<file path="config.mk">
export PLATFORM = asap7
export DESIGN_NAME = imem_reader
export DESIGN_NICKNAME = d
export VERILOG_FILES = /design/src/rtl/imem_reader_pkg.sv /design/src/rtl/imem_word_decode.sv /design/src/rtl/imem_reader.sv
export SDC_FILE = /design/constraint.sdc
export NUM_CORES = 1
export LEC_CHECK = 0
export BUFFER_PORTS_ARGS = -buffer_cell BUFx4_ASAP7_75t_R
export CORE_MARGIN = 1.5
export CORE_UTILIZATION = 50
export CORNER = TC
export CTS_CLUSTER_DIAMETER = 15
export DETAILED_ROUTE_END_ITERATION = 7
export HOLD_SLACK_MARGIN = 15.0
export PLACE_DENSITY_LB_ADDON = 0.05
export SKIP_LAST_GASP = 1
export SYNTH_ARGS = -nofsm -noshare
export SYNTH_HDL_FRONTEND = slang
export SYNTH_SLANG_ARGS = --single-unit
</file>
<file path="constraint.sdc">
# times in ps, capacitances in fF
create_clock -name clk_i -period 330 [get_ports clk_i]
set_clock_uncertainty 20 [all_clocks]
set_input_delay 66 -clock clk_i [delete_from_list [all_inputs] [get_ports clk_i]]
set_output_delay 66 -clock clk_i [all_outputs]
set_load 5 [all_outputs]
</file>
<file path="src/rtl/imem_reader_pkg.sv">
// imem_reader_pkg
//   Shared constants for the instruction-memory loader/reader: opcode
//   constants, register indices, ALU result codes and FSM state encoding.
//   Optional build macro used by the reader: IMEM_READER_PARITY_EN.
package imem_reader_pkg;

  localparam logic [6:0]  OPCODE_I = 7'b0010011;
  localparam logic [6:0]  OPCODE_R = 7'b0110011;
  localparam logic [31:0] JAL_HALT = 32'h0000_006F;
  localparam logic [31:0] NOP      = 32'h0000_0013;

  localparam logic [4:0] REG_OP1 = 5'd9;
  localparam logic [4:0] REG_OP2 = 5'd10;
  localparam logic [4:0] REG_RES = 5'd11;

  localparam logic [2:0] ALU_ADD = 3'b000;
  localparam logic [2:0] ALU_SUB = 3'b001;
  localparam logic [2:0] ALU_AND = 3'b010;
  localparam logic [2:0] ALU_OR  = 3'b011;
  localparam logic [2:0] ALU_XOR = 3'b100;
  localparam logic [2:0] ALU_SLT = 3'b101;
  localparam logic [2:0] ALU_NOP = 3'b111;

  typedef enum logic [2:0] {
    S_IDLE,
    S_REQ,
    S_WAIT,
    S_CHECK,
    S_FIN
  } state_e;

  // {funct7, funct3} -> {valid, alu code}
  function automatic logic [3:0] alu_map(input logic [9:0] f7f3);
    case (f7f3)
      {7'h00, 3'b000}: alu_map = {1'b1, ALU_ADD};
      {7'h20, 3'b000}: alu_map = {1'b1, ALU_SUB};
      {7'h00, 3'b111}: alu_map = {1'b1, ALU_AND};
      {7'h00, 3'b110}: alu_map = {1'b1, ALU_OR};
      {7'h00, 3'b100}: alu_map = {1'b1, ALU_XOR};
      {7'h00, 3'b010}: alu_map = {1'b1, ALU_SLT};
      default:         alu_map = 4'b0000;
    endcase
  endfunction

endpackage

</file>
<file path="src/rtl/imem_word_decode.sv">
// imem_word_decode
//   Combinational check/decode of one program word according to its
//   position in the 4-word program.
//   Ports:
//     word_i  [31:0] captured instruction word
//     idx_i   [1:0]  word position (0..3)
//     pass_o         word is well formed for its position
//     field_o [7:0]  immediate (words 0/1) or zero-extended ALU code (word 2)
//   Not affected by IMEM_READER_PARITY_EN (parity is checked by the reader).
module imem_word_decode
  import imem_reader_pkg::*;
(
  input  logic [31:0] word_i,
  input  logic [1:0]  idx_i,
  output logic        pass_o,
  output logic [7:0]  field_o
);

  logic [3:0] alu_m;
  logic [4:0] rd_exp;

  always_comb begin
    pass_o  = 1'b0;
    field_o = '0;
    alu_m   = alu_map({word_i[31:25], word_i[14:12]});
    rd_exp  = (idx_i == 2'd0) ? REG_OP1 : REG_OP2;
    case (idx_i)
      2'd0, 2'd1: begin
        // addi rd, x0, imm with imm limited to 8 bits
        pass_o  = (word_i[6:0] == OPCODE_I) && (word_i[14:12] == 3'b000) &&
                  (word_i[19:15] == 5'd0) && (word_i[11:7] == rd_exp) &&
                  (word_i[31:28] == 4'h0);
        field_o = word_i[27:20];
      end
      2'd2: begin
        if (word_i == NOP) begin
          pass_o  = 1'b1;
          field_o = {5'd0, ALU_NOP};
        end else begin
          pass_o  = (word_i[6:0] == OPCODE_R) && (word_i[11:7] == REG_RES) &&
                    (word_i[19:15] == REG_OP1) && (word_i[24:20] == REG_OP2) &&
                    alu_m[3];
          field_o = {5'd0, alu_m[2:0]};
        end
      end
      default: pass_o = (word_i == JAL_HALT);
    endcase
  end

endmodule

</file>
<file path="src/rtl/imem_reader.sv">
// imem_reader
//   Reads a 4-word program from instruction memory, checks each word and
//   decodes two immediates and an ALU code. Stops at the first bad word.
//   Ports:
//     clk_i, rst_ni        clock, async active-low reset
//     start_i              one-cycle request (accepted only when idle)
//     imem_re_o/addr_o     read request, byte address BASE_ADDR+4*idx
//     imem_rdata_i         read data, valid RD_LAT cycles after imem_re_o
//     imem_rparity_i       even parity of imem_rdata_i (IMEM_READER_PARITY_EN only)
//     op1_o, op2_o         immediates of words 0 and 1
//     alu_op_o             ALU code of word 2
//     busy_o, done_o       in progress / one-cycle completion pulse
//     error_o, err_idx_o   program malformed, index of first failing word
//   Build option: define IMEM_READER_PARITY_EN to add the parity input/check.
module imem_reader
  import imem_reader_pkg::*;
#(
  parameter int          RD_LAT    = 1,
  parameter logic [31:0] BASE_ADDR = 32'h0
) (
  input  logic        clk_i,
  input  logic        rst_ni,
  input  logic        start_i,
  output logic        imem_re_o,
  output logic [31:0] imem_addr_o,
  input  logic [31:0] imem_rdata_i,
`ifdef IMEM_READER_PARITY_EN
  input  logic        imem_rparity_i,
`endif
  output logic [7:0]  op1_o,
  output logic [7:0]  op2_o,
  output logic [2:0]  alu_op_o,
  output logic        busy_o,
  output logic        done_o,
  output logic        error_o,
  output logic [1:0]  err_idx_o
);

  localparam logic [1:0] LAT_LAST = 2'(RD_LAT - 1);

  state_e      state_q;
  logic [1:0]  idx_q, idx_d;
  logic [1:0]  lat_q;
  logic [31:0] word_q;
  logic        re_q;
  logic [31:0] addr_q;
  logic [7:0]  op1_q, op2_q;
  logic [2:0]  alu_q;
  logic        busy_q, done_q, err_q;
  logic [1:0]  eidx_q;
  logic        dec_pass, pass_d;
  logic [7:0]  dec_field;

  imem_word_decode u_dec (
    .word_i  (word_q),
    .idx_i   (idx_q),
    .pass_o  (dec_pass),
    .field_o (dec_field)
  );

`ifdef IMEM_READER_PARITY_EN
  logic par_q;
  // a parity mismatch fails the word regardless of its contents
  assign pass_d = dec_pass && (par_q == ^word_q);
`else
  assign pass_d = dec_pass;
`endif

  assign idx_d = idx_q + 2'd1;

  always_ff @(posedge clk_i or negedge rst_ni) begin
    if (!rst_ni) begin
      state_q <= S_IDLE;
      idx_q   <= '0;
      lat_q   <= '0;
      word_q  <= '0;
      re_q    <= 1'b0;
      addr_q  <= '0;
      op1_q   <= '0;
      op2_q   <= '0;
      alu_q   <= '0;
      busy_q  <= 1'b0;
      done_q  <= 1'b0;
      err_q   <= 1'b0;
      eidx_q  <= '0;
`ifdef IMEM_READER_PARITY_EN
      par_q   <= 1'b0;
`endif
    end else begin
      done_q <= 1'b0;
      case (state_q)
        S_IDLE: begin
          if (start_i) begin
            idx_q   <= '0;
            op1_q   <= '0;
            op2_q   <= '0;
            alu_q   <= '0;
            err_q   <= 1'b0;
            eidx_q  <= '0;
            busy_q  <= 1'b1;
            re_q    <= 1'b1;
            addr_q  <= BASE_ADDR;
            state_q <= S_REQ;
          end
        end
        S_REQ: begin
          re_q    <= 1'b0;
          addr_q  <= '0;
          lat_q   <= LAT_LAST;
          state_q <= S_WAIT;
        end
        S_WAIT: begin
          if (lat_q == 2'd0) begin
            word_q  <= imem_rdata_i;
`ifdef IMEM_READER_PARITY_EN
            par_q   <= imem_rparity_i;
`endif
            state_q <= S_CHECK;
          end else begin
            lat_q <= lat_q - 2'd1;
          end
        end
        S_CHECK: begin
          if (pass_d) begin
            case (idx_q)
              2'd0:    op1_q <= dec_field;
              2'd1:    op2_q <= dec_field;
              2'd2:    alu_q <= dec_field[2:0];
              default: ;
            endcase
            if (idx_q == 2'd3) begin
              done_q  <= 1'b1;
              busy_q  <= 1'b0;
              state_q <= S_FIN;
            end else begin
              idx_q   <= idx_d;
              re_q    <= 1'b1;
              addr_q  <= BASE_ADDR + {28'd0, idx_d, 2'b00};
              state_q <= S_REQ;
            end
          end else begin
            err_q   <= 1'b1;
            eidx_q  <= idx_q;
            done_q  <= 1'b1;
            busy_q  <= 1'b0;
            state_q <= S_FIN;
          end
        end
        S_FIN:   state_q <= S_IDLE;
        default: state_q <= S_IDLE;
      endcase
    end
  end

  assign imem_re_o   = re_q;
  assign imem_addr_o = addr_q;
  assign op1_o       = op1_q;
  assign op2_o       = op2_q;
  assign alu_op_o    = alu_q;
  assign busy_o      = busy_q;
  assign done_o      = done_q;
  assign error_o     = err_q;
  assign err_idx_o   = eidx_q;

endmodule
</file>
# --- After elaboration in Yosys (flattened, before gate mapping) ---
# Cells that the tools add are included.
totals:
  regBits: 96
  latch_bits: 0
  mem_bits_rw: 0
  romBits: 0
  input_bits: 35
  output_inout_bits: 57
  elab_cells: 120
  memories: 0
classes:
  addsub: 2
  multipliers: 0
  n_div: 0
  magnitude_cmp: 0
  eq_ne: 29
  n_shift: 0
  mux: 47
  bitwise: 0
  reduce_logical: 29
op_table:
  columns: ["cell", "count"]
  rows:
  - ["2-to-1 mux 32 bit", 3]
  - ["case mux 32 bit (3 select lines)", 1]
  - ["case mux 8 bit (2 select lines)", 3]
  - ["2-to-1 mux 8 bit", 5]
  - ["equality test 32 x 5 -> 1 bit (second input constant)", 1]
  - ["equality test 32 x 7 -> 1 bit (second input constant)", 1]
  - ["equality test 10 x 3 -> 1 bit (second input constant)", 3]
  - ["2-to-1 mux 3 bit", 8]
  - ["case mux 4 bit (6 select lines)", 1]
  - ["AND reduction 4 bit", 5]
  - ["equality test 5 x 4 -> 1 bit (second input constant)", 3]
  - ["2-to-1 mux 2 bit", 6]
  - ["inequality test 2 bit (second input constant)", 6]
  - ["case mux 2 bit (2 select lines)", 3]
  - ["case mux 3 bit (4 select lines)", 1]
  - ["2-to-1 mux 1 bit", 11]
  - ["equality test 10 x 2 -> 1 bit (second input constant)", 1]
  - ["equality test 10 x 9 -> 1 bit (second input constant)", 1]
  - ["logical NOT 10 bit", 1]
  - ["logical AND 1 bit", 8]
  - ["equality test 7 x 5 -> 1 bit (second input constant)", 1]
  - ["equality test 7 x 6 -> 1 bit (second input constant)", 1]
  - ["equality test 3 x 2 -> 1 bit (second input constant)", 2]
  - ["logical NOT 3 bit", 2]
  - ["other kinds (19)", 29]

# --- Longest topological paths before layout ---
# Gate-level depths: netlist of run 1.
logic_depth:
  depth_word: 9
  ltp_mapped: 11
  mapped_depth_nobuf: 8

# --- Modules after synthesis ---
# Synthesis of run 1 repeated with hierarchy kept, for this count alone.
unflattened:
  cells_unflattened: 399
  area_unflattened_um2: 54.121
by_module_without_submodules:
  columns: ["module", "n_inst", "cells_per_inst", "area_per_inst_um2", "seq_area_each_um2"]
  rows:
  - ["imem_reader", 1, 340, 48.683, 25.019]
  - ["imem_word_decode", 1, 59, 5.438, 0.000]

# --- Worst setup path before layout of run 1 ---
# OpenSTA, ideal clock, no wires.
synth_path:
  path_type: "reg2reg"
  start: "register word_q[5]"
  end: "register op2_q[7], in the netlist op2_o[7]"
  setup_ps: 18.8
  t_arrival_ps: 334.9
  setup_slack_ps: -43.7
  path_stages_with_launch: 11
  path_buffers: 2
  synth_period_minus_slack_ps: 373.7
  cell_sequence: "DFFASRHQNx1 OR4x1 OR4x1 INVx1 AND5x1 OAI21x1 AO21x1 BUFx6f BUFx6f NAND2x1 OA21x2"
synth_between:
  elab_chain_len: 9
  word_cells_on_any_way: 16
synth_lines:
  columns: ["element", "line", "text"]
  rows:
  - ["from (decl)", "imem_reader.sv:44", "logic [31:0] word_q;"]
  - ["from (signal assigned)", "imem_reader.sv:114", "word_q <= imem_rdata_i;"]
  - ["equality test 7 x 6 -> 1 bit", "imem_word_decode.sv:40", "pass_o = (word_i[6:0] == OPCODE_R) && (word_i[11:7] == REG_RES) &&"]
  - ["logical AND 1 bit (2 in series)", "imem_word_decode.sv:40", null]
  - ["logical AND 1 bit (2 in series)", "imem_word_decode.sv:41", "(word_i[19:15] == REG_OP1) && (word_i[24:20] == REG_OP2) &&"]
  - ["2-to-1 mux 1 bit", "imem_word_decode.sv:36", "if (word_i == NOP) begin"]
  - ["case mux 1 bit (2 select lines) *", "imem_word_decode.sv:27", "case (idx_i)"]
  - ["inequality test 2 bit (no line) *", null, null]
  - ["AND reduction 4 bit (no line) *", null, null]
  - ["to (signal assigned)", "imem_reader.sv:127", "2'd1: op2_q <= dec_field;"]
  - ["to (decl)", "imem_reader.sv:47", "logic [7:0] op1_q, op2_q;"]
# Mark *: on every way between the ends. The rest lies on a longest branch, timed or not.
# A chain may end at the register's enable or synchronous reset.

# --- Worst setup path in the final report of run 1 ---
layout_path:
  start: "register word_q[8]"
  end: "register op2_q[1], in the netlist op2_o[1]"
layout_between:
  elab_chain_len: 9
  word_cells_on_any_way: 19
layout_lines:
  columns: ["element", "line"]
  rows:
  - ["equality test 5 x 4 -> 1 bit", "imem_word_decode.sv:40"]
  - ["logical AND 1 bit (2 in series)", "imem_word_decode.sv:40"]
  - ["logical AND 1 bit (2 in series)", "imem_word_decode.sv:41"]
  - ["2-to-1 mux 1 bit", "imem_word_decode.sv:36"]
  - ["case mux 1 bit (2 select lines)", "imem_word_decode.sv:27"]
  - ["inequality test 2 bit (no line)", null]
  - ["AND reduction 4 bit (no line)", null]
# Several ways; a longest one is shown, not always the timed one. The select of a mux whose other input is x is not followed.

==> run_summary.xml, run 1 <==
<?xml version="1.0" encoding="UTF-8"?>
<metrics>
  <group name="yosys">
    <metric name="netlist_area" unit="um2">50.6</metric>
    <metric name="synth-seq-cells" unit="">66</metric>
    <metric name="synth_top_cells_by_area" unit="">DFFASRHQNx1_ASAP7_75t_R, AO21x1_ASAP7_75t_R, NOR2x1_ASAP7_75t_R</metric>
    <metric name="sequential_to_total_area_share_from_yosys_stat" unit="%">49.5</metric>
    <metric name="yosys_warnings" unit="">1</metric>
    <metric name="synth_cells" unit="">367</metric>
    <metric name="synth.cells.most_frequent" unit="">DFFASRHQNx1_ASAP7_75t_R, AO21x1_ASAP7_75t_R, INVx1_ASAP7_75t_R, NOR2x1_ASAP7_75t_R, BUFx2_ASAP7_75t_R</metric>
    <metric name="synth.avg_cell_area" unit="um2">0.138</metric>
    <metric name="ys.flop_type" unit="">DFFASRHQNx1_ASAP7_75t_R</metric>
    <metric name="yosys.area.top_type_share" unit="%">49.5</metric>
    <metric name="post-synth-top-count-cell" unit="">DFFASRHQNx1_ASAP7_75t_R</metric>
    <metric name="netlist.top_cell.by_area" unit="">DFFASRHQNx1_ASAP7_75t_R</metric>
    <metric name="synthDistinctLibCells" unit="">30</metric>
    <metric name="synth-async-reset-ratio" unit="%">100</metric>
  </group>
  <group name="floorplanning">
    <metric name="die_area" unit="um2">170</metric>
    <metric name="fp.dieW" unit="um">13.1</metric>
    <metric name="start_util" unit="%">51.8</metric>
    <metric name="core_region_area" unit="um2">97.6</metric>
    <metric name="rows" unit="">36</metric>
    <metric name="top_level_ports" unit="">92</metric>
    <metric name="die_height" unit="um">13.1</metric>
  </group>
  <group name="clocking">
    <metric name="cts-root-buf" unit="">BUFx2_ASAP7_75t_R</metric>
    <metric name="cts.clk_slew.worst_paths" unit="ps">35</metric>
    <metric name="h-tree-depth" unit="">3</metric>
    <metric name="clk-insertion-delay-late" unit="ps">64</metric>
    <metric name="tritoncts" unit="">done</metric>
    <metric name="cts.path.max_buffers" unit="">2</metric>
    <metric name="clock-sinks" unit="">66</metric>
    <metric name="tritoncts.num_buffers" unit="">9</metric>
  </group>
  <group name="timing">
    <metric name="timing_max_transition_violations_final" unit="">0</metric>
    <metric name="layout_setup_ws" unit="ps">-22.6</metric>
    <metric name="period_minus_slack" unit="ps">353</metric>
    <metric name="finalSetupViolations" unit="">27</metric>
    <metric name="timing.max_slew.rel_slack" unit="%">48.5</metric>
    <metric name="clock.fmax" unit="MHz">2840</metric>
    <metric name="tightestPinTransition" unit="ps">165</metric>
    <metric name="setup_repair_after_global_routing_missed_its_margin" unit="">true</metric>
    <metric name="timing_hold_violations_final" unit="">0</metric>
    <metric name="totalNegativeSetupSlack" unit="ps">-437</metric>
    <metric name="min_period_over_period" unit="%">107</metric>
  </group>
  <group name="grt">
    <metric name="grt-ovfl-total" unit="">0</metric>
    <metric name="grt_pass1_vias" unit="">3594</metric>
    <metric name="grt_first_pass_wirelength" unit="um">1640</metric>
    <metric name="maximum_number_of_pins_on_one_net_before_global_route_repair" unit="">67</metric>
    <metric name="globalRouteTotalUtil" unit="%">7.34</metric>
  </group>
  <group name="place">
    <metric name="dpl-instance-area" unit="um2">64.2</metric>
    <metric name="gp_congestion" unit="">0.548</metric>
    <metric name="setup_ws_pre_cts" unit="ps">-13.9</metric>
    <metric name="place.detailed.hpwl" unit="um">760</metric>
    <metric name="portBuffers" unit="">61</metric>
  </group>
  <group name="worst_setup_path">
    <metric name="crit_fanout" unit="">6</metric>
    <metric name="critical_path.slowest_cell" unit="">DFFASRHQNx1_ASAP7_75t_R</metric>
    <metric name="crit_path_cell_trace" unit="">OR4x1, OR4x1, INVx1, AND5x1, OAI21x1, AO21x2, BUFx6f, NAND2x1, OA21x2</metric>
    <metric name="critical_path_arrival" unit="ps">378</metric>
    <metric name="worst_setup_path_end_kind" unit="">register</metric>
    <metric name="timing.critical_path.required" unit="ps">355</metric>
    <metric name="worstSetupStartpointType" unit="">register</metric>
    <metric name="worstSetupPathType" unit="">reg -&gt; reg</metric>
    <metric name="worst_path_most_repeated_cell" unit="">OR4x1_ASAP7_75t_R</metric>
    <metric name="max_stage_delay" unit="ps">72</metric>
  </group>
  <group name="route">
    <metric name="per_cell_via_count_in_the_routed_design" unit="">5.64</metric>
    <metric name="drt_drc_violations_left" unit="">0</metric>
    <metric name="postRouteWirelength" unit="um">1010</metric>
    <metric name="wl_m3" unit="um">484</metric>
    <metric name="via_count_of_the_routed_design" unit="">3693</metric>
    <metric name="first_pass_iters" unit="">4</metric>
    <metric name="wl_per_cell" unit="um">1.54</metric>
    <metric name="postRouteAntennaNets" unit="">0</metric>
    <metric name="wl_m2" unit="um">372</metric>
    <metric name="drt_initial_violations" unit="">94</metric>
    <metric name="routed-wl-m4" unit="um">106</metric>
  </group>
  <group name="layout">
    <metric name="final_design_area_no_fill" unit="um2">69.1</metric>
    <metric name="layout.nets" unit="">613</metric>
    <metric name="antennaDiodeCount" unit="">0</metric>
    <metric name="syn2layout_area_growth" unit="%">36.6</metric>
    <metric name="post_route_cells_drive_above_1_share" unit="%">37.9</metric>
    <metric name="layout_filler_cell_count" unit="">550</metric>
  </group>
  <group name="run">
    <metric name="max-cap-violations" unit="">0</metric>
  </group>
  <group name="min_path">
    <metric name="hold_path_class" unit="">in -&gt; reg</metric>
  </group>
  <group name="run_status">
    <metric name="result_of_the_run" unit="">complete, but fails checks</metric>
    <metric name="failed_checks" unit="">negative setup slack</metric>
  </group>
  <group name="power">
    <metric name="vdd_drop_max" unit="V">0.00858</metric>
    <metric name="power.static_leakage" unit="uW">0.0487</metric>
    <metric name="report.power.total" unit="uW">1560</metric>
    <metric name="power-per-cell-area" unit="nW/um2">22600</metric>
  </group>
</metrics>
metrics by stage:
stage                     hold slack, ps  cells  util [%]
after floorplan                     24.8    461         -
after global placement              37.0    600      65.8
after detailed placement            37.4    600      65.8
after CTS                           16.4    652      70.3
after global routing                15.1    655      70.8
final                               17.8    655      70.8
sequential cells by signal (all words and copies together), names as in the netlist:
name	count
imem_addr_o	2
err_idx_o	2
word_q	32
op2_o	8
state_q	3
done_o	1
alu_op_o	3
op1_o	8
lat_q	2
idx_q	2
busy_o	1
imem_re_o	1
error_o	1
report_power, final:
part | switching, uW | internal [uW] | total [uW] | leakage [uW]
sequential | 74.3 | 397 | 471 | 0.0112
combinational | 461 | 475 | 935 | 0.0357
clock | 84.9 | 69.3 | 154 | 0.00179
what timing repair did:
action | CTS | global route
setup buffers | 4 | 1
resized for setup | 2 | 8
pin swaps | 4 | 3
setup endpoints to repair | 26 | 28
hold endpoints to repair | 80 | 1
gates cloned | 0 | 2
hold buffers | 32 | 1
metal layers:
metal / share of wire (%) / GRT usage [%] / vias up
M1: - / - / 1487
M2: 37 / 16.3 / 1933
M3: 48 / 14.4 / 218
M4: 11 / 2.70 / 55
M5: 4.4 / 2.66 / 0
M6: 0 / 0 / 0
M7: 0 / 0 / -
layout make-up:
| cell class | instances | area (um2) | share of cell area, % |
|---|---|---|---|
| multi-input cells | 206 | 20.3 | 29.3 |
| inverters | 48 | 2.10 | 3.04 |
| clock inverters | 3 | 0.233 | 0.338 |
| flip-flops and latches | 66 | 25.0 | 36.2 |
| tie cells | 96 | 4.20 | 6.08 |
| clock buffers | 13 | 1.31 | 1.90 |
| repair buffers | 151 | 13.9 | 20.1 |
| well taps | 72 | 2.10 | 3.04 |
final timing paths:
path                            slack (ps)  depth (start not counted)             start          to
worst max register to register         -23                          9         word_q[8]    op2_o[1]
min in group asynchronous               18                          2            rst_ni  word_q[28]
max in group asynchronous              223                          2            rst_ni      busy_o
worst min-delay path                    18                          4  imem_rdata_i[21]  word_q[21]
worst max-delay path                   -23                          9         word_q[8]    op2_o[1]
worst min register to register          35                          1            busy_o      busy_o
kinds of logic (layout without fill, tap and decap cells):
kind of cell           Yosys count  count (layout)  share of synthesized area, %
XOR/XNOR                         3               3                         0.951
AND/OR/NAND/NOR                112             112                          20.4
flip-flops                      66              66                          49.5
buffers and inverters           93             215                          11.3
other                            2              96                         0.173
AO/OA/AOI/OAI                   91              91                          17.7
cells in the final DEF (no fill, tap or decap), types with 4 or more instances in the layout:
cell type | netlist | layout
DFFASRHQNx1_ASAP7_75t_R | 66 | 66
TIEHIx1_ASAP7_75t_R | 1 | 66
BUFx4_ASAP7_75t_R | 0 | 61
BUFx3_ASAP7_75t_R | 2 | 53
AO21x1_ASAP7_75t_R | 50 | 49
INVx1_ASAP7_75t_R | 48 | 48
NOR2x1_ASAP7_75t_R | 44 | 43
BUFx2_ASAP7_75t_R | 39 | 43
TIELOx1_ASAP7_75t_R | 1 | 30
OA21x2_ASAP7_75t_R | 29 | 29
NAND2x1_ASAP7_75t_R | 22 | 19
AND3x1_ASAP7_75t_R | 12 | 11
AND2x2_ASAP7_75t_R | 11 | 10
AND4x1_ASAP7_75t_R | 6 | 6
OR3x1_ASAP7_75t_R | 4 | 4
AOI21x1_ASAP7_75t_R | 4 | 4
BUFx6f_ASAP7_75t_R | 4 | 4
critical path, delay by kind of cell, from the launching register on:
family | cells | cell delay [ps]
compound gates | 3 | 80
buf+inv | 2 | 33
flops | 1 | 72
simple gates | 4 | 129
No activity file was read; power rests on OpenSTA's default activity.
==> run 2, diff against run 1 <==
Settings changed: CORE_MARGIN 1.5 to 2.5, SLEW_MARGIN set to 0.
==> run 2 against run 1 <==
Utilization is 1.0 points higher. Maximum frequency hardly changed. Clock-buffer cell count is 1 higher. The flow still finishes with violations (negative setup slack). Cell count is 0.46% higher. Wire length is 7.4% higher. Via count is 0.24% higher. Register-to-register slack hardly changed. Die area is 33% higher. Combinational power is 2.1% higher. First-iteration DRC count is 9.6% lower. Flip-flop and latch count stayed put. Hold slack better by 0.60 ps.
==> run_summary.xml, run 2 (synthesis gave the netlist of run 1 again) <==
<?xml version="1.0" encoding="UTF-8"?>
<metrics>
  <group name="worst_setup_path">
    <metric name="critical_path.slowest_cell" unit="">DFFASRHQNx1_ASAP7_75t_R</metric>
    <metric name="crit_path_cell_trace" unit="">INVx1, AND5x2, AND3x1, AND5x1, OAI21x1, AO21x2, BUFx6f, NAND2x1, OA21x2</metric>
    <metric name="crit_fanout" unit="">8</metric>
    <metric name="worst_setup_path_end_kind" unit="">register</metric>
    <metric name="worstSetupPathType" unit="">reg -&gt; reg</metric>
    <metric name="critical_path_arrival" unit="ps">375</metric>
    <metric name="worstSetupStartpointType" unit="">register</metric>
    <metric name="timing.critical_path.required" unit="ps">353</metric>
    <metric name="max_stage_delay" unit="ps">66</metric>
  </group>
  <group name="route">
    <metric name="postRouteAntennaNets" unit="">0</metric>
    <metric name="via_count_of_the_routed_design" unit="">3702</metric>
    <metric name="postRouteWirelength" unit="um">1080</metric>
    <metric name="wl_per_cell" unit="um">1.65</metric>
    <metric name="first_pass_iters" unit="">4</metric>
    <metric name="per_cell_via_count_in_the_routed_design" unit="">5.63</metric>
    <metric name="drt_initial_violations" unit="">85</metric>
    <metric name="drt_drc_violations_left" unit="">0</metric>
  </group>
  <group name="layout">
    <metric name="layout_filler_cell_count" unit="">542</metric>
    <metric name="syn2layout_area_growth" unit="%">37.8</metric>
    <metric name="antennaDiodeCount" unit="">0</metric>
    <metric name="area_of_the_multi_input_gates" unit="um2">20.5</metric>
    <metric name="flip_flop_count_of_the_largest_register_after_layout" unit="">32</metric>
    <metric name="final_core_utilization" unit="%">71.8</metric>
    <metric name="post_route_cells_drive_above_1_share" unit="%">39.4</metric>
    <metric name="layout.nets" unit="">617</metric>
    <metric name="max_flop_register" unit="">word_q</metric>
    <metric name="layout_common_cells" unit="">DFFASRHQNx1_ASAP7_75t_R, TIEHIx1_ASAP7_75t_R, BUFx4_ASAP7_75t_R</metric>
    <metric name="area.sequential" unit="um2">25.0</metric>
    <metric name="final_design_area_no_fill" unit="um2">69.7</metric>
  </group>
  <group name="run_status">
    <metric name="result_of_the_run" unit="">complete, but fails checks</metric>
    <metric name="failed_checks" unit="">negative setup slack</metric>
  </group>
  <group name="place">
    <metric name="place.detailed.hpwl" unit="um">839</metric>
    <metric name="portBuffers" unit="">61</metric>
    <metric name="gp_congestion" unit="">0.552</metric>
    <metric name="dpl-instance-area" unit="um2">64.5</metric>
  </group>
  <group name="clocking">
    <metric name="cts-root-buf" unit="">BUFx2_ASAP7_75t_R</metric>
    <metric name="tritoncts" unit="">done</metric>
    <metric name="h-tree-depth" unit="">3</metric>
    <metric name="tritoncts.num_buffers" unit="">9</metric>
    <metric name="clock-sinks" unit="">66</metric>
    <metric name="clk-insertion-delay-late" unit="ps">62</metric>
    <metric name="cts.clk_slew.worst_paths" unit="ps">33</metric>
    <metric name="cts.path.max_buffers" unit="">2</metric>
  </group>
  <group name="timing">
    <metric name="finalSetupViolations" unit="">23</metric>
    <metric name="holdWs" unit="ps">18.4</metric>
    <metric name="tightestPinTransition" unit="ps">178</metric>
    <metric name="totalNegativeSetupSlack" unit="ps">-351</metric>
    <metric name="layout_setup_ws" unit="ps">-22.4</metric>
    <metric name="clock.fmax" unit="MHz">2840</metric>
    <metric name="min_period_over_period" unit="%">107</metric>
    <metric name="timing_max_transition_violations_final" unit="">0</metric>
    <metric name="timing_hold_violations_final" unit="">0</metric>
    <metric name="setup_repair_after_global_routing_missed_its_margin" unit="">true</metric>
    <metric name="period_minus_slack" unit="ps">352</metric>
    <metric name="timing.max_slew.rel_slack" unit="%">44.5</metric>
  </group>
  <group name="floorplanning">
    <metric name="die_height" unit="um">15.1</metric>
    <metric name="start_util" unit="%">52.1</metric>
    <metric name="top_level_ports" unit="">92</metric>
    <metric name="fp.dieW" unit="um">15.1</metric>
    <metric name="core_region_area" unit="um2">97.1</metric>
    <metric name="rows" unit="">36</metric>
    <metric name="die_area" unit="um2">227</metric>
  </group>
  <group name="power">
    <metric name="vdd_drop_max" unit="V">0.00916</metric>
    <metric name="power-per-cell-area" unit="nW/um2">22600</metric>
    <metric name="power.static_leakage" unit="uW">0.0499</metric>
  </group>
  <group name="min_path">
    <metric name="hold_path_class" unit="">in -&gt; async</metric>
  </group>
  <group name="grt">
    <metric name="grt_first_pass_wirelength" unit="um">1740</metric>
    <metric name="grt-ovfl-total" unit="">0</metric>
    <metric name="globalRouteTotalUtil" unit="%">5.75</metric>
    <metric name="maximum_number_of_pins_on_one_net_before_global_route_repair" unit="">67</metric>
    <metric name="grt_pass1_vias" unit="">3527</metric>
  </group>
  <group name="run">
    <metric name="max-cap-violations" unit="">0</metric>
  </group>
</metrics>
## run 2: changes by cell type in the layout (fill, tap and decap cells not counted)
cell / delta
BUFx2_ASAP7_75t_R: +2
BUFx10_ASAP7_75t_R: -1
BUFx8_ASAP7_75t_R: +1
INVx3_ASAP7_75t_R: -2
NAND2x2_ASAP7_75t_R: +3
BUFx6f_ASAP7_75t_R: +3
NAND2x1_ASAP7_75t_R: -3
AO21x2_ASAP7_75t_R: +4
AO21x1_ASAP7_75t_R: -4
## run 2: routing by layer
metal / up-vias / share of wire, % / global-route usage, % / wire length, um
M1: 1494 / - / - / -
M2: 1929 / 36 / 12.0 / 394
M3: 230 / 47 / 11.1 / 513
M4: 49 / 12 / 2.95 / 128
M5: 0 / 4.2 / 2.14 / 46
M6: 0 / 0 / 0 / 0
M7: - / 0 / 0 / 0
## run 2: worst paths after layout
check | startpoint | slack [ps] | end | cells after the start
max | word_q[4] | -22 | op2_o[0] | 9
max reg2reg | word_q[4] | -22 | op2_o[0] | 9
max in group asynchronous | rst_ni | 213 | word_q[18] | 2
min in group clk_i | imem_rdata_i[21] | 21 | word_q[21] | 4
min | rst_ni | 18 | op1_o[5] | 2
min reg2reg | alu_op_o[1] | 36 | alu_op_o[1] | 1
## run 2: cell type report
class	instances	area share [%]
flip-flops and latches	66	35.9
clock buffers	14	1.94
tie cells	96	6.02
multi-input cells	206	29.4
clock inverters	1	0.125
well taps	72	3.01
repair buffers	155	20.6
inverters	48	3.01
## run 2: power breakdown
group | total [uW] | internal (uW) | switching, uW
registers | 472 | 397 | 74.6
logic | 955 | 486 | 469
clock network | 146 | 67.3 | 78.7
## run 2: what timing repair did
item,CTS,global route
setup buffers,4,3
hold endpoints to repair,61,0
pin swaps,10,9
setup endpoints to repair,26,27
hold buffers,32,0
cloned,1,1
resized for setup,6,10
## run 2: metrics by stage
step / setup slack [ps] / cells / power (uW)
after floorplan: -36.2 / 461 / 1160
after global placement: -11.6 / 602 / 1380
after detailed placement: -16.5 / 602 / 1390
after CTS: -18.9 / 654 / 1550
after global routing: -29.8 / 658 / 1640
final: -22.4 / 658 / 1570
## run 2: worst max-delay path, delay by kind of cell, from the launching register on
family          cells  cell delay (ps)
compound gates      3               75
buf+inv             2               44
flops               1               66
simple gates        4              126
==> run 3, diff against run 2 <==
--- a/config.mk
+++ b/config.mk
@@ -13,3 +13,3 @@
 export DETAILED_ROUTE_END_ITERATION = 7
-export HOLD_SLACK_MARGIN = 15.0
+export HOLD_SLACK_MARGIN = 12.0
 export PLACE_DENSITY_LB_ADDON = 0.05
==> constraint.sdc (replaced) <==
# times in ps, capacitances in fF
create_clock -name clk_i -period 330 [get_ports clk_i]
set_clock_uncertainty 20 [all_clocks]
set_input_delay 0 -clock clk_i [delete_from_list [all_inputs] [get_ports clk_i]]
set_output_delay 0 -clock clk_i [all_outputs]
set_load 5 [all_outputs]
==> run 3 against run 2 <==
Via count rose by 26%. The flow still finishes with violations (negative setup slack). Combinational power rose by 14%. Cell area rose by 15%. Global-route usage rose by 0.95 points. Maximum frequency fell by 2.3%. Wire length rose by 36%. Largest cell class unchanged. Largest power group unchanged.
==> run_summary.xml, run 3 (synthesis gave the netlist of run 1 again) <==
<?xml version="1.0" encoding="UTF-8"?>
<metrics>
  <group name="power">
    <metric name="report.power.total" unit="uW">1720</metric>
    <metric name="power.static_leakage" unit="uW">0.0596</metric>
    <metric name="power-per-cell-area" unit="nW/um2">21500</metric>
    <metric name="vdd_drop_max" unit="V">0.00846</metric>
  </group>
  <group name="timing">
    <metric name="timing.max_slew.rel_slack" unit="%">42.3</metric>
    <metric name="tightestPinTransition" unit="ps">185</metric>
    <metric name="finalSetupViolations" unit="">27</metric>
    <metric name="setup_repair_after_global_routing_missed_its_margin" unit="">true</metric>
    <metric name="timing_max_transition_violations_final" unit="">0</metric>
    <metric name="clock.fmax" unit="MHz">2770</metric>
    <metric name="period_minus_slack" unit="ps">361</metric>
    <metric name="min_period_over_period" unit="%">109</metric>
    <metric name="timing_hold_violations_final" unit="">0</metric>
    <metric name="holdWs" unit="ps">13.4</metric>
    <metric name="layout_setup_ws" unit="ps">-30.7</metric>
  </group>
  <group name="run_status">
    <metric name="failed_checks" unit="">negative setup slack</metric>
    <metric name="result_of_the_run" unit="">complete, but fails checks</metric>
  </group>
  <group name="floorplanning">
    <metric name="die_height" unit="um">15.1</metric>
    <metric name="die_area" unit="um2">227</metric>
    <metric name="top_level_ports" unit="">92</metric>
    <metric name="fp.dieW" unit="um">15.1</metric>
    <metric name="start_util" unit="%">52.1</metric>
    <metric name="rows" unit="">36</metric>
    <metric name="core_region_area" unit="um2">97.1</metric>
  </group>
  <group name="grt">
    <metric name="globalRouteTotalUtil" unit="%">6.70</metric>
    <metric name="maximum_number_of_pins_on_one_net_before_global_route_repair" unit="">65</metric>
    <metric name="grt_pass1_vias" unit="">4101</metric>
    <metric name="grt_first_pass_wirelength" unit="um">2010</metric>
    <metric name="grt-ovfl-total" unit="">0</metric>
  </group>
  <group name="layout">
    <metric name="final_core_utilization" unit="%">82.2</metric>
    <metric name="syn2layout_area_growth" unit="%">57.9</metric>
    <metric name="fin_cells" unit="">794</metric>
    <metric name="antennaDiodeCount" unit="">0</metric>
    <metric name="post_route_cells_drive_above_1_share" unit="%">51.1</metric>
    <metric name="flip_flop_count_of_the_largest_register_after_layout" unit="">32</metric>
    <metric name="max_flop_register" unit="">word_q</metric>
    <metric name="final_design_area_no_fill" unit="um2">79.8</metric>
    <metric name="layout_common_cells" unit="">BUFx2_ASAP7_75t_R, DFFASRHQNx1_ASAP7_75t_R, TIEHIx1_ASAP7_75t_R</metric>
    <metric name="layout.nets" unit="">753</metric>
    <metric name="mostFrequentLayoutCell" unit="">BUFx2_ASAP7_75t_R</metric>
  </group>
  <group name="route">
    <metric name="postRouteWirelength" unit="um">1480</metric>
    <metric name="per_cell_via_count_in_the_routed_design" unit="">5.88</metric>
    <metric name="wl_per_cell" unit="um">1.86</metric>
    <metric name="drt_drc_violations_left" unit="">0</metric>
    <metric name="postRouteAntennaNets" unit="">0</metric>
    <metric name="via_count_of_the_routed_design" unit="">4672</metric>
    <metric name="first_pass_iters" unit="">3</metric>
    <metric name="drt_initial_violations" unit="">101</metric>
  </group>
  <group name="worst_setup_path">
    <metric name="critical_path_buf_inv_count" unit="">2</metric>
    <metric name="r2r-start" unit="">word_q[13]</metric>
    <metric name="crit_path_cell_trace" unit="">BUFx3, NOR2x1, OR2x2, AO21x1, AND5x1, OAI21x1, AO21x2, BUFx6f, NAND2x1, OA21x2</metric>
    <metric name="reg2reg_depth" unit="">10</metric>
    <metric name="worstSetupPathType" unit="">reg -&gt; reg</metric>
    <metric name="max_stage_delay" unit="ps">71</metric>
    <metric name="crit_fanout" unit="">8</metric>
    <metric name="worst_setup_path_end_kind" unit="">register</metric>
    <metric name="cp_top_family" unit="">simple AND/OR/NAND/NOR gates</metric>
    <metric name="critical_path_arrival" unit="ps">385</metric>
    <metric name="timing.critical_path.required" unit="ps">354</metric>
    <metric name="worstSetupStartpointType" unit="">register</metric>
    <metric name="worstSetupPathDepth" unit="">10</metric>
    <metric name="critical_path.slowest_cell" unit="">DFFASRHQNx1_ASAP7_75t_R</metric>
    <metric name="critical_path.startpoint" unit="">word_q[13]</metric>
  </group>
  <group name="clocking">
    <metric name="cts.clk_slew.worst_paths" unit="ps">36</metric>
    <metric name="cts.path.max_buffers" unit="">2</metric>
    <metric name="clk-insertion-delay-late" unit="ps">65</metric>
    <metric name="h-tree-depth" unit="">3</metric>
    <metric name="tritoncts.num_buffers" unit="">9</metric>
    <metric name="cts-root-buf" unit="">BUFx2_ASAP7_75t_R</metric>
    <metric name="clock-sinks" unit="">66</metric>
    <metric name="tritoncts" unit="">done</metric>
  </group>
  <group name="run">
    <metric name="max-cap-violations" unit="">0</metric>
  </group>
  <group name="place">
    <metric name="dpl-instance-area" unit="um2">64.5</metric>
    <metric name="gp_congestion" unit="">0.552</metric>
    <metric name="placed_cells_incl_taps" unit="">602</metric>
    <metric name="place.detailed.hpwl" unit="um">839</metric>
    <metric name="portBuffers" unit="">61</metric>
  </group>
  <group name="min_path">
    <metric name="hold_path_class" unit="">in -&gt; async</metric>
  </group>
</metrics>
run 3: power by group:
group          leakage, uW  switching [uW]  total, uW  internal [uW]
logic               0.0467             522       1090            567
registers           0.0112            81.5        479            397
clock network      0.00164            83.6        151           67.3
total               0.0596             687       1720           1030
run 3: final timing paths:
check	endpoint	slack (ps)
max in group asynchronous	word_q[27]	161
worst max register to register	op2_o[0]	-31
min in group clk_i	word_q[24]	22
worst min register to register	alu_op_o[1]	36
worst max-delay path	op2_o[0]	-31
worst min-delay path	op1_o[1]	13
run 3: repair_timing:
| item | 4_1_cts | 5_1_grt |
|---|---|---|
| endpoints found under the setup margin | 26 | 27 |
| pin swaps | 10 | 14 |
| hold buffers | 125 | 44 |
| endpoints found under the hold margin | 101 | 22 |
| cloned | 1 | 1 |
| setup buffers | 4 | 2 |
run 3: metrics by stage:
stage | TNS, ps | setup WS, ps
2_1_floorplan | -395 | -36.2
5_1_grt | -714 | -36.3
4_1_cts | -325 | -18.9
6_report | -553 | -30.7
3_3_place_gp | -196 | -11.6
3_5_place_dp | -275 | -16.5
run 3: final cells by class:
class / instances / area, um2
tie cells: 96 / 4.20
repair buffers: 291 / 24.4
fillers: 411 / 17.3
well taps: 72 / 2.10
flip-flops and latches: 66 / 25.0
multi-input cells: 206 / 20.6
clock inverters: 1 / 0.0875
inverters: 48 / 2.10
clock buffers: 14 / 1.36
run 3: worst reg2reg max path: cells and delay by family, from the launching register on:
family | cells | stage delay, ps
buf+inv | 2 | 58
flops | 1 | 71
compound gates | 4 | 95
simple gates | 4 | 97
run 3: routing by layer:
layer | up-vias | track usage, % | part of all wire, % | wire length, um
M7 | - | 0 | 0 | 0
M6 | 0 | 0 | 0 | 0
M5 | 0 | 2.28 | 2.8 | 41
M4 | 56 | 2.99 | 13 | 188
M3 | 372 | 14.1 | 53 | 780
M2 | 2478 | 13.3 | 32 | 466
M1 | 1766 | - | - | -
